### src/rtl/muxl2.sv
// Layer-2 lane combiner: merges two half-rate byte lanes (00, 11) into one full-rate
// stream on clk_4f, gated by an idle FSM that waits for traffic and drops back after a quiet run.
module muxl2 #(
    parameter int BW         = 8,
    parameter int IDLE_LIMIT = 4
) (
    input  logic          clk_4f,
    input  logic          reset,
    input  logic [BW-1:0] data_00,
    input  logic          valid_00,
    input  logic [BW-1:0] data_11,
    input  logic          valid_11,
    output logic [BW-1:0] data_out,
    output logic          valid_out,
    output logic          active
);
    localparam int NUM_LANES = 2;
    localparam int CW        = $clog2(IDLE_LIMIT + 1);
    localparam logic [CW-1:0] CNT_LAST = CW'(IDLE_LIMIT - 1);

    typedef enum logic {IDLE = 1'b0, ACTIVE = 1'b1} state_t;

    typedef struct packed {
        logic          v;
        logic [BW-1:0] d;
    } lane_t;

    logic                  phase;
    lane_t [NUM_LANES-1:0] lane_in;
    lane_t [NUM_LANES-1:0] cap;
    state_t                state_q, state_d;
    logic [CW-1:0]         idle_cnt_q, idle_cnt_d;
    logic [BW-1:0]         data_d;
    logic                  valid_d;
    logic                  active_d;
    logic                  any_cap;

    assign lane_in[0] = '{v: valid_00, d: data_00};
    assign lane_in[1] = '{v: valid_11, d: data_11};

    // Phase 0 starts a lane period; the first edge after reset is a phase-0 edge.
    always_ff @(posedge clk_4f or posedge reset) begin
        if (reset) phase <= 1'b0;
        else       phase <= ~phase;
    end

    // Capture on the phase-1 edge; the same edge still emits the old lane-11 word.
    generate
        for (genvar g = 0; g < NUM_LANES; g++) begin : g_lane
            always_ff @(posedge clk_4f or posedge reset) begin
                if (reset)      cap[g] <= '0;
                else if (phase) cap[g] <= lane_in[g];
            end
        end
    endgenerate

    assign any_cap = cap[0].v | cap[1].v;

    always_ff @(posedge clk_4f or posedge reset) begin
        if (reset) begin
            state_q    <= IDLE;
            idle_cnt_q <= '0;
        end else begin
            state_q    <= state_d;
            idle_cnt_q <= idle_cnt_d;
        end
    end

    // FSM only moves on phase-0 edges, once per captured pair.
    always_comb begin
        state_d    = state_q;
        idle_cnt_d = idle_cnt_q;
        if (!phase) begin
            case (state_q)
                IDLE: begin
                    if (any_cap) state_d = ACTIVE;
                end
                ACTIVE: begin
                    if (any_cap) begin
                        idle_cnt_d = '0;
                    end else if (idle_cnt_q == CNT_LAST) begin
                        state_d    = IDLE;
                        idle_cnt_d = '0;
                    end else begin
                        idle_cnt_d = idle_cnt_q + CW'(1);
                    end
                end
                default: begin
                    state_d    = IDLE;
                    idle_cnt_d = '0;
                end
            endcase
        end
    end

    // Slot select follows phase: lane 00 on phase 0, lane 11 on phase 1.
    always_comb begin
        valid_d  = cap[phase].v && (state_d == ACTIVE);
        data_d   = valid_d ? cap[phase].d : '0;
        active_d = (state_d == ACTIVE);
    end

    always_ff @(posedge clk_4f or posedge reset) begin
        if (reset) begin
            data_out  <= '0;
            valid_out <= 1'b0;
            active    <= 1'b0;
        end else begin
            data_out  <= data_d;
            valid_out <= valid_d;
            active    <= active_d;
        end
    end

endmodule

### config.mk
export PLATFORM = ihp-sg13g2
export DESIGN_NAME = muxl2
export DESIGN_NICKNAME = d
export VERILOG_FILES = /design/src/rtl/muxl2.sv
export SDC_FILE = /design/constraint.sdc
export NUM_CORES = 1
export LEC_CHECK = 0
export ABC_AREA = 1
export BUFFER_PORTS_ARGS = -buffer_cell sg13g2_buf_4
export CAP_MARGIN = 10
export CORE_UTILIZATION = 53
export DETAILED_ROUTE_END_ITERATION = 10
export MAX_ROUTING_LAYER = Metal4
export PLACE_DENSITY = 0.82
export SLEW_MARGIN = 0
export SYNTH_ARGS = -nofsm -noshare
export SYNTH_HDL_FRONTEND = slang
export SYNTH_SLANG_ARGS = --single-unit
### constraint.sdc
create_clock -name clk_4f -period 1.2 [get_ports clk_4f]
set_clock_uncertainty 0.05 [all_clocks]
set_input_delay 0.12 -clock clk_4f [delete_from_list [all_inputs] [get_ports clk_4f]]
set_output_delay 0.12 -clock clk_4f [all_outputs]
set_load 0.03 [all_outputs]
### ihp-sg13g2_excerpts/config.mk
# From ihp-sg13g2/config.mk (excerpt)
# The design's config.mk overrides what is set with ?=.
export DONT_USE_CELLS += \
sg13g2_lgcp_1 \
sg13g2_sighold \
sg13g2_slgcp_1 \
sg13g2_dfrbp_2
export MIN_ROUTING_LAYER    ?= Metal2
export MAX_ROUTING_LAYER    ?= Metal5
### ihp-sg13g2_excerpts/tech.lef
# From ihp-sg13g2/lef/sg13g2_tech.lef (excerpt)
LAYER Metal1
  TYPE ROUTING ;
  DIRECTION HORIZONTAL ;
  PITCH 0.42 ;
  WIDTH 0.16 ;
END Metal1
LAYER Metal2
  TYPE ROUTING ;
  DIRECTION VERTICAL ;
  PITCH 0.48 ;
  WIDTH 0.20 ;
END Metal2
LAYER Metal3
  TYPE ROUTING ;
  DIRECTION HORIZONTAL ;
  PITCH 0.42 ;
  WIDTH 0.20 ;
END Metal3
LAYER Metal4
  TYPE ROUTING ;
  DIRECTION VERTICAL ;
  PITCH 0.48 ;
  WIDTH 0.20 ;
END Metal4
LAYER Metal5
  TYPE ROUTING ;
  DIRECTION HORIZONTAL ;
  PITCH 0.42 ;
  WIDTH 0.20 ;
END Metal5
# From ihp-sg13g2/lef/sg13g2_stdcell.lef (excerpt)
SITE CoreSite
  CLASS CORE ;
  SIZE 0.48 BY 3.78 ;
END CoreSite
### ihp-sg13g2_excerpts/setRC.tcl
# From ihp-sg13g2/setRC.tcl (excerpt)
# kohm/um and pF/um, for estimates until the routed wires are extracted.
set_layer_rc -layer Metal2 -resistance 2.53519E-03 -capacitance 1.69121E-04
set_layer_rc -layer Metal3 -resistance 1.54329E-03 -capacitance 1.82832E-04
set_layer_rc -layer Metal4 -resistance 6.31424E-04 -capacitance 1.66454E-04
set_layer_rc -layer Metal5 -resistance 6.84051E-04 -capacitance 8.57431E-05
set_wire_rc -signal -resistance 2.07259E-03 -capacitance 1.73072E-04
set_wire_rc -clock -resistance 2.48603E-03 -capacitance 1.44812E-04
### ihp-sg13g2_excerpts/cells.lib
/* Parts of the Liberty data used for synthesis and timing (excerpt, values as in the source).
   Cells: for some kinds of gate, the type with the most total area after synthesis (run 1). It also
   covers part of the worst setup path after layout (run 1). Some of that path's arcs have their
   delay table, with only the index points near the path's slews and loads. Of an arc's conditions,
   only those that set its delay on the path are kept. Other cells, attributes and tables are
   omitted. */
/* ihp-sg13g2/lib/sg13g2_stdcell_typ_1p20V_25C.lib */
library (sg13g2_stdcell_typ_1p20V_25C) {
  delay_model : table_lookup;
  capacitive_load_unit (1,pf);
  leakage_power_unit : "1pW";
  time_unit : "1ns";
  voltage_unit : "1V";
  input_threshold_pct_fall : 50;
  input_threshold_pct_rise : 50;
  nom_temperature : 25;
  nom_voltage : 1.2;
  output_threshold_pct_fall : 50;
  output_threshold_pct_rise : 50;
  slew_lower_threshold_pct_fall : 20;
  slew_lower_threshold_pct_rise : 20;
  slew_upper_threshold_pct_fall : 80;
  slew_upper_threshold_pct_rise : 80;
  operating_conditions (sg13g2_stdcell_typ_1p20V_25C) {
    process : 1;
    temperature : 25;
    voltage : 1.2;
  }
  lu_table_template (TIMING_DELAY_7x7ds1) {
    variable_1 : input_net_transition;
    variable_2 : total_output_net_capacitance;
  }
  cell (sg13g2_a21oi_1) {
    area : 9.072;
    cell_leakage_power : 114.477;
    pin (Y) {
      direction : "output";
      function : "!((A1*A2)+B1)";
    }
    pin (A1) {
      direction : "input";
      capacitance : 0.00301392;
    }
    pin (A2) {
      direction : "input";
      capacitance : 0.00304949;
    }
    pin (B1) {
      direction : "input";
      capacitance : 0.00287829;
    }
  }
  cell (sg13g2_buf_1) {
    area : 7.2576;
    pin (X) {
      direction : "output";
      function : "A";
      timing () {
        related_pin : "A";
        timing_sense : positive_unate;
        timing_type : combinational;
        cell_rise (TIMING_DELAY_7x7ds1) {
          index_1 ("0.0966, 0.174, 0.3294");
          index_2 ("0.001, 0.0234, 0.039, 0.0648");
          values ( \
            "0.0829743, 0.149228, 0.192875, 0.26469", \
            "0.103788, 0.170779, 0.214343, 0.286279", \
            "0.132908, 0.202704, 0.246186, 0.317797" \
          );
        }
      }
    }
    pin (A) {
      direction : "input";
      capacitance : 0.00226339;
    }
  }
  cell (sg13g2_dfrbpq_1) {
    area : 48.9888;
    cell_leakage_power : 510.516;
    pin (Q) {
      direction : "output";
      function : "IQ";
      timing () {
        related_pin : "CLK";
        timing_sense : non_unate;
        timing_type : rising_edge;
        cell_rise (TIMING_DELAY_7x7ds1) {
          index_1 ("0.0186, 0.0966");
          index_2 ("0.001, 0.0234, 0.039");
          values ( \
            "0.156312, 0.221556, 0.264872", \
            "0.193883, 0.259702, 0.303134" \
          );
        }
      }
    }
    pin (CLK) {
      direction : "input";
      capacitance : 0.00276968;
    }
    pin (D) {
      direction : "input";
      capacitance : 0.00141962;
    }
    pin (RESET_B) {
      direction : "input";
      capacitance : 0.00508666;
    }
    ff (IQ,IQN) {
      clear : "RESET_B'";
      clocked_on : "CLK";
      next_state : "D";
    }
  }
  cell (sg13g2_inv_1) {
    area : 5.4432;
    cell_leakage_power : 63.0032;
    pin (Y) {
      direction : "output";
      function : "!(A)";
    }
    pin (A) {
      direction : "input";
      capacitance : 0.00286745;
    }
  }
  cell (sg13g2_mux2_1) {
    area : 18.144;
    cell_leakage_power : 246.339;
    pin (X) {
      direction : "output";
      function : "(!S*A0)+(S*A1)";
      timing () {
        related_pin : "S";
        timing_sense : negative_unate;
        timing_type : combinational;
        when : "(A0 * !A1)";
        cell_fall (TIMING_DELAY_7x7ds1) {
          index_1 ("0.0966, 0.174, 0.3294");
          index_2 ("0.001, 0.0234");
          values ( \
            "0.171992, 0.237997", \
            "0.193266, 0.259153", \
            "0.223782, 0.289763" \
          );
        }
      }
    }
    pin (A0) {
      direction : "input";
      capacitance : 0.00278055;
    }
    pin (A1) {
      direction : "input";
      capacitance : 0.00288461;
    }
    pin (S) {
      direction : "input";
      capacitance : 0.00505031;
    }
  }
  cell (sg13g2_nand2_1) {
    area : 7.2576;
    cell_leakage_power : 81.2456;
    pin (Y) {
      direction : "output";
      function : "!(A*B)";
    }
    pin (A) {
      direction : "input";
      capacitance : 0.00288593;
    }
    pin (B) {
      direction : "input";
      capacitance : 0.00297812;
    }
  }
}
### After elaboration in Yosys (flattened, before gate mapping)

Index checks and enable logic that the tools add are counted.

| cells by class | value |
|---|---|
| $add $sub $neg | 1 |
| magnitude comparators | 1 |
| eq/ne operators | 1 |
| multiplexer cells | 10 |
| bitwise gates (word level) | 3 |
| reduce and logical (&&, ||, !) cells | 2 |

Operator list:

| kind | number |
|---|---|
| $mux W9 | 2 |
| $mux W8 | 1 |
| $mux W3 | 2 |
| $mux W1 | 4 |
| $add A3 B1 Y3 const B | 1 |
| $eq A3 B2 Y1 const B | 1 |
| $lt A1 B2 Y1 const B | 1 |
| $not A1 Y1 | 2 |
| $pmux W1 S2 | 1 |
| $reduce_and A2 Y1 | 1 |
| $logic_and A1 B1 Y1 | 1 |
| $or A1 B1 Y1 | 1 |

| storage, ports and cells | value |
|---|---|
| register bits after elaboration | 32 |
| input bits | 20 |
| output and inout bits | 10 |

### Longest topological paths before layout

Gate-level depths: netlist (run 1).

| depth | value |
|---|---|
| word-level depth | 7 |
| depth in mapped cells | 6 |
| depth with buffers taken out | 5 |

### Worst setup path after synthesis (run 1)

Ideal clock, no wire load.

| timing | value |
|---|---|
| kind | register to register |
| start point | register, netlist name active |
| end point | register idle_cnt_q[0] |
| setup time | 118 ps |
| arrival | 600 ps |
| data required time | 1,032 ps |
| slack | 432 ps |
| stages on the path, launching flop included | 4 |
| buffers on the path | 0 |
| path through | dfrbpq_1 -> nor2b_1 -> nand2_1 -> nor2b_1 |

RTL lines:

| element | RTL line | RTL |
|---|---|---|
| end signal: assignment | 65 | `idle_cnt_q <= idle_cnt_d;` |
| end: declaration | 32 | `logic [CW-1:0] idle_cnt_q, idle_cnt_d;` |

### Worst setup path after layout (run 1)

| timing | value |
|---|---|
| start point | register phase |
| end point | register cap[16] in the netlist's numbering |

RTL lines:

| element | RTL line | RTL |
|---|---|---|
| start: declaration | 28 | `logic phase;` |
| start signal: assignment | 44 | `else phase <= ~phase;` |
| end signal: indexed assignment | 52 | `else if (phase) cap[g] <= lane_in[g];` |
| end: declaration | 30 | `lane_t [NUM_LANES-1:0] cap;` |

No word-level cell between the ends.

### The excerpt's cells in the synthesized netlist (run 1)

Instances and area:

| cell | number | area (um2) |
|---|---|---|
| dfrbpq_1 | 32 | 1,567.6 |
| a21oi_1 | 18 | 163.3 |
| mux2_1 | 9 | 163.3 |
| nand2_1 | 14 | 101.6 |
| inv_1 | 15 | 81.6 |
| types not in the excerpt (10) | 23 | 270.3 |
| all cells | 111 | 2,347.8 |

### Slew, load and delay along the final worst setup path (run 1)

With extracted wires. A load is pins plus wire; the timer also models wire resistance, so a delay can differ from the table's value at that load.

| start of the path | value |
|---|---|
| kind | register to register |
| clock arrival at the launching flip-flop | 0.2273 ns |

Arcs:

| cell | arc | edges | wire delay to the input (ns) | slew at the input (ns) | output load (pF) | cell delay (ns) | output arrival (ns) |
|---|---|---|---|---|---|---|---|
| dfrbpq_1 | CLK -> Q | rise -> rise | 0.0000 | 0.0474 | 0.0282 | 0.2487 | 0.4761 |
| buf_1 | A -> X | rise -> rise | 0.0003 | 0.1200 | 0.0384 | 0.1971 | 0.6734 |
| buf_1 | A -> X | rise -> rise | 0.0008 | 0.1619 | 0.0401 | 0.2138 | 0.8880 |
| mux2_1 | S -> X | rise -> fall | 0.0003 | 0.1689 | 0.0037 | 0.1997 | 1.0879 |

| at the end point | value |
|---|---|
| arrival | 1.0880 ns |
| data required time | 1.2672 ns |
| slack | 0.1793 ns |

==> results of run 1 <==
## through the flow
step / area, sq um / hold WS (ps) / util, %
floorplan: 2350 / 181 / -
global placement: 2810 / 212 / 66.1
detailed placement: 2810 / 211 / 66.1
CTS: 2910 / 14.3 / 68.4
global route: 3030 / 0.259 / 71.1
finish: 3030 / 29.4 / 71.1
## power groups by stage
stage,Combinational [mW],Clock [mW],Sequential (mW)
3_5_place_dp,0.138,0,1.52
4_1_cts,0.141,0.378,1.50
6_report,0.153,0.366,1.50
2_1_floorplan,0.0508,0,1.53
5_1_grt,0.167,0.426,1.51
3_3_place_gp,0.135,0,1.52
## layer usage
layer / part of all wire, % / vias to the layer above
Metal1: - / 494
Metal2: 55 / 401
Metal3: 41 / 20
Metal4: 3.8 / 0
Metal5: 0 / -
## layout by cell type, fill, tap and decap left out
master / instances
a21o_1: 8
a21oi_1: 18
a22oi_1: 1
buf_1: 9
buf_2: 10
buf_4: 29
buf_8: 2
dfrbpq_1: 32
dlygate4sd3_1: 8
inv_1: 15
mux2_1: 9
nand2_1: 14
nand2_2: 2
nand3_1: 1
nor2_1: 2
nor2b_1: 2
o21ai_1: 2
## sequential cells by signal, summed over array words and instances, names as in the netlist
register    count
cap            18
data_out        8
idle_cnt_q      3
active          1
phase           1
valid_out       1
## logic make-up after synthesis
group           count (synthesis)
flops                          32
compound gates                 29
simple gates                   21
buf+inv                        20
mux                             9
## final timing paths
path,end,slack [ps],cells past startpoint
min in group asynchronous,cap[3]$_DFFE_PP0P_,230,2
max reg2reg,cap[16]$_DFFE_PP0P_,180,3
max,cap[16]$_DFFE_PP0P_,180,3
min,cap[6]$_DFFE_PP0P_,30,2
min reg2reg,idle_cnt_q[2]$_DFFE_PP0P_,220,2
max in group asynchronous,cap[12]$_DFFE_PP0P_,610,3
## layout make-up
class	count	area [sq um]	area share, %
Inverter	15	81.6	2.70
Sequential cell	32	1570	51.8
Multi-Input combinational cell	59	622	20.6
Clock buffer	9	81.6	2.70
Timing Repair Buffer	49	673	22.2
==> metrics.txt, run 1 <==
status=complete, no violations; Residual DRC=0; flops & latches, synth=32; Post-synth top cells=dfrbpq_1 (32), a21oi_1 (18), inv_1 (15); Post-Layout Cell Count=164; clk root buf=buf_2; GR Metal2 Demand/Resource=16.0%; Starting Density=55.2%; crit-path max cell delay=250 ps; WP buf/inv=2; Fmax=980 MHz; die area=0.0103 sq mm; clock-pin slew on the worst setup and hold paths=50 ps; port bufs=29; Synth area leader=dfrbpq_1; nets=186; clock network power share=18.1%; LEAKAGE=100 nW; Worst EP required=1270 ps; critical path class=reg -> reg; CTS buffer count=9; Metal3 Use GR=7.43%; GR Layer Usage Metal4=0%; worst vdd ir=5590 uV; GRT Util Overall=7.77%; synthesized cell area=0.00235 sq mm; clk sink count=32; CTS tree=built; Flop pwr share=74.3%; num rows=17; sequential cell area fraction in the yosys report=66.8%; crit-path cells=buf_1 > buf_1 > mux2_1; CP Data Arrival Time=1090 ps; hold path startpoint=data_00[6]; Critical Path Sink Type=flop; Max Root-Sink Buffers=2; Critical R2R Launch=phase$_DFF_PP0_; Post-Syn Instances=111; Fillers=194; Fin. Hold Viols=0; post-route antenna net violation count=0; Post-Synthesis Net Count=131; share of layout cells above drive strength 1=26.2%; cell area power density=668 mW/mm^2; post-synthesis xor/xnor area fraction=0%; Clock Latency Late Sink=230 ps; worst rel slew slack=90.9%; Initial DRC Count=70; ys flop type=dfrbpq_1; DR vias=915; switching part of the total=14.9%; slew of the pin with the lowest slew margin=227 ps; routed wl Metal4=143 um; detailed-route wire length=3.76 mm; vias in the first global route=952; Synth top area share=66.8%; Die Height=102 um; Antenna Diode Count=0; Setup TNS=0 ps; crit-path leading delay family=buffers and inverters; Final HPWL DP=2.87 mm; Power Internal=1.72 mW; Metal2 Wirelength=2.08 mm; largest net degree at the start of global routing=9; top area cells in the synthesized netlist=dfrbpq_1 (67%), a21oi_1 (7.0%), mux2_1 (7.0%); max-fanout violation count=0; Die Wd=102 um; crit path from=phase$_DFF_PP0_; initial antenna violation count=0; Setup Viol. Count Final=0; routed wl Metal3=1.53 mm; worst-path fanout max=8; GRT busiest layer=Metal2; max cap viols=0; core box area=0.00426 sq mm; Area Overhead vs Synth=28.9%; Total Power=2.02 mW; RePlAce Congestion=0.610; largest family of logic cells by synthesized area=compound AO/OA/AOI/OAI gates; period utilisation layout=85.1%; crit path launch type=flop; Combinational Power Share=7.6%; Simple-Gate Fraction of Synth Area=7.03%; RSZ-0062 raised after global routing=false; CP max stage cell=dfrbpq_1; Cell variety after synth=15; drt wl/cell=22.9 um; H-tree levels=3; sw power=0.302 mW; top-count cell post-synth=dfrbpq_1; Final Max Slew Viols=0; Worst Hold Class=in -> reg; post-CTS setup buffer count=0; worst setup margin=179 ps; min Tclk post-route=1020 ps; Avg Vias per Cell=5.58; Avg Cell Area, Syn=21.2 sq um; Pre-antenna DRT Iters=4; io pins=30; first-pass GRT wire length=6.04 mm; grt ovf=0; Post-CTS Hold Fix Bufs=1; Compound-Gate Fraction of Synth Area=12.5%; post-CTS sizing=0; Synth warnings=1; Cells after DPL=147; mux cell area share after synthesis=6.96%; Tapcells=0; most frequent cell on the critical path=buf_1; dpl ws=188 ps
Power figures use the tool's default switching activity.
==> run 2: changes to the inputs <==
--- a/config.mk
+++ b/config.mk
@@ -5,10 +5,9 @@
 export SDC_FILE = /design/constraint.sdc
 export NUM_CORES = 1
 export LEC_CHECK = 0
-export ABC_AREA = 1
 export BUFFER_PORTS_ARGS = -buffer_cell sg13g2_buf_4
 export CAP_MARGIN = 10
-export CORE_UTILIZATION = 53
+export CORE_UTILIZATION = 52
 export DETAILED_ROUTE_END_ITERATION = 10
 export MAX_ROUTING_LAYER = Metal4
 export PLACE_DENSITY = 0.82
==> metrics.txt, run 2 <==
Hold WS=40.7 ps (+11.3 ps); clk sink count=32 (unchanged); Area Overhead vs Synth=23.1%; Total Power=1.94 mW (-4.1%); most common library cell in the layout ignoring fill and taps=dfrbpq_1; sequential cell area fraction in the yosys report=69.3% (+2.5 points); Fillers=183 (-5.7%); CTS buffer count=9 (unchanged); top-count cell post-synth=dfrbpq_1; GRT Util Overall=6.82% (-0.95 points); crit path launch type=flop; grt ovf=0 (unchanged); status=complete, no violations; drt wl/cell=25.5 um (+11%); Worst Hold Class=in -> reg; clock-pin slew on the worst setup and hold paths=50 ps (about the same); LEAKAGE=112 nW (+12%); num rows=17 (unchanged); top area cells in the synthesized netlist=dfrbpq_1 (69%), mux2_1 (14%), a22oi_1 (3.8%); routed wl Metal4=19 um (-87%); Sequential Area=0.00157 sq mm (unchanged); clk root buf=buf_2; Most flops, register=cap; Starting Density=53.9% (-1.2 points); Fmax=1070 MHz (+9.4%); DR vias=741 (-19%); biggest regs=cap: 18 flops, data_out: 8 flops, idle_cnt_q: 3 flops; Design Area, Final=0.00279 sq mm (-8.0%); largest family of logic cells by synthesized area=multiplexers; Residual DRC=0 (unchanged); Avg Vias per Cell=5.53 (-0.89%); RePlAce Congestion=0.606 (-0.71%); Antenna Diode Count=0 (unchanged); initial antenna violation count=0 (unchanged); Cell variety after synth=19 (+4); flops & latches, synth=32 (unchanged); die area=0.0102 sq mm (-1.2%); core box area=0.00419 sq mm (-1.4%); share of layout cells above drive strength 1=29.9% (+3.6 points); Tapcells=0 (unchanged); largest net degree at the start of global routing=9 (unchanged); Synth top area share=69.3% (+2.5 points); vias in the first global route=839 (-12%); most frequent cells in the layout=dfrbpq_1 (32), buf_4 (29), mux2_1 (17), inv_1 (10); Final Max Slew Viols=0 (unchanged); ys flop type=dfrbpq_1; Avg Cell Area, Syn=25.1 sq um (+19%); Initial DRC Count=62 (-11%); synthesized cell area=0.00226 sq mm (-3.6%); max cap viols=0 (unchanged); first-pass GRT wire length=5.35 mm (-11%); Simple-Gate Fraction of Synth Area=5.13% (-1.9 points); Post-Syn Instances=90 (-19%); placed cell area=0.00269 sq mm (-4.5%); Pre-antenna DRT Iters=4 (unchanged); port bufs=29 (unchanged); post-synthesis xor/xnor area fraction=0% (unchanged); nets=156 (-16%); worst vdd ir=7600 uV (+36%); max-fanout violation count=0 (unchanged); Post-synth top cells=dfrbpq_1 (32), mux2_1 (17), inv_1 (10); Worst EP required=1250 ps (-20 ps); Compound-Gate Fraction of Synth Area=6.80% (-5.7 points); Synth area leader=dfrbpq_1; RSZ-0062 raised after global routing=false; period utilisation layout=77.7% (-7.3 points); Die Wd=101 um (-0.59%); max reg flops=18 (unchanged); Final HPWL DP=2.76 mm (-3.7%); Clock Latency Late Sink=220 ps (about the same); worst rel slew slack=91.1% (+0.18 points); Die Height=101 um (-0.59%); H-tree levels=3 (unchanged); worst-path fanout max=7 (-1); critical path class=reg -> reg; CTS tree=built; Critical Path Sink Type=flop; Post-Synthesis Net Count=110 (-16%); routed wl Metal3=1.33 mm (-13%); slew of the pin with the lowest slew margin=222 ps (-4.56 ps); Setup TNS=0 ps (unchanged); Fin. Hold Viols=0 (unchanged); Metal2 Wirelength=2.07 mm (-0.86%); post-route antenna net violation count=0 (unchanged); mux cell area share after synthesis=13.6% (+6.7 points); Setup Viol. Count Final=0 (unchanged); cell area power density=696 mW/mm^2 (+4.2%); io pins=30 (unchanged); CP Data Arrival Time=980 ps (-110 ps); detailed-route wire length=3.41 mm (-9.3%); Max Root-Sink Buffers=2 (unchanged); min Tclk post-route=933 ps (-87.9 ps); Multi-input gate area=579 sq um (-7.0%); Synth warnings=1 (unchanged)
## run 2: cell count changes in the layout (fill, tap and decap cells not counted), moves of 2 or more
cell / before / now
a21o_1: 8 / 1
a21oi_1: 18 / 1
a22oi_1: 1 / 8
buf_8: 2 / 0
dlygate4sd3_1: 8 / 1
inv_1: 15 / 10
mux2_1: 9 / 17
nand2_1: 14 / 2
nand2_2: 2 / 0
nand2b_1: 0 / 2
o21ai_1: 2 / 5
or2_1: 0 / 2
## run 2: kinds of logic (layout without fill, tap and decap cells)
logic type | Yosys count | in the layout
compound gates | 15 | 15
buf+inv | 14 | 58
flops | 32 | 32
mux | 17 | 17
simple gates | 12 | 12
## run 2: layout make-up
class	instances	share of cell area, %
inverter	10	1.95
timing repair buffer	39	18.0
clock buffer	9	2.93
multi-input combinational	44	20.8
sequential	32	56.3
## run 2: repair_timing
item / CTS / global route
hold endpoints to repair: 0 / 1
setup buffers: 0 / 0
hold buffers: 0 / 1
gates resized for setup: 0 / 0
## run 2: through the flow
step	util (%)	setup WS [ps]	cells
after floorplan	-	268	90
after global placement	64.1	361	124
after detailed placement	64.1	310	124
after CTS	66.0	276	133
after global routing	66.4	220	134
final	66.4	267	134
## run 2: final timing paths
path | start | end | slack [ps] | depth (start not counted)
worst max register to register | phase$_DFF_PP0_ | data_out[4]$_DFF_PP0_ | 270 | 4
min in group asynchronous | reset | phase$_DFF_PP0_ | 170 | 2
worst min register to register | idle_cnt_q[2]$_DFFE_PP0P_ | idle_cnt_q[2]$_DFFE_PP0P_ | 230 | 1
max in group asynchronous | reset | data_out[6]$_DFF_PP0_ | 630 | 3
worst min-delay path | data_00[1] | cap[1]$_DFFE_PP0P_ | 40 | 2
worst max-delay path | phase$_DFF_PP0_ | data_out[4]$_DFF_PP0_ | 270 | 4
## run 2: report_power, final
part	internal, mW	switching, mW
clock	0.147	0.205
combinational	0.0678	0.0486
sequential	1.45	0.0171
## run 2: worst max-delay path, stage by stage (launching register included)
cell,delay (ps)
dfrbpq_1,260
and3_1,220
buf_1,160
a22oi_1,90
inv_1,40
## run 2: routing by layer
| layer | vias to the layer above | track usage (%) | share of wire (%) |
|---|---|---|---|
| Metal1 | 422 | - | - |
| Metal2 | 315 | 13.8 | 61 |
| Metal3 | 4 | 6.67 | 39 |
| Metal4 | 0 | 0 | 0.56 |
| Metal5 | - | - | 0 |
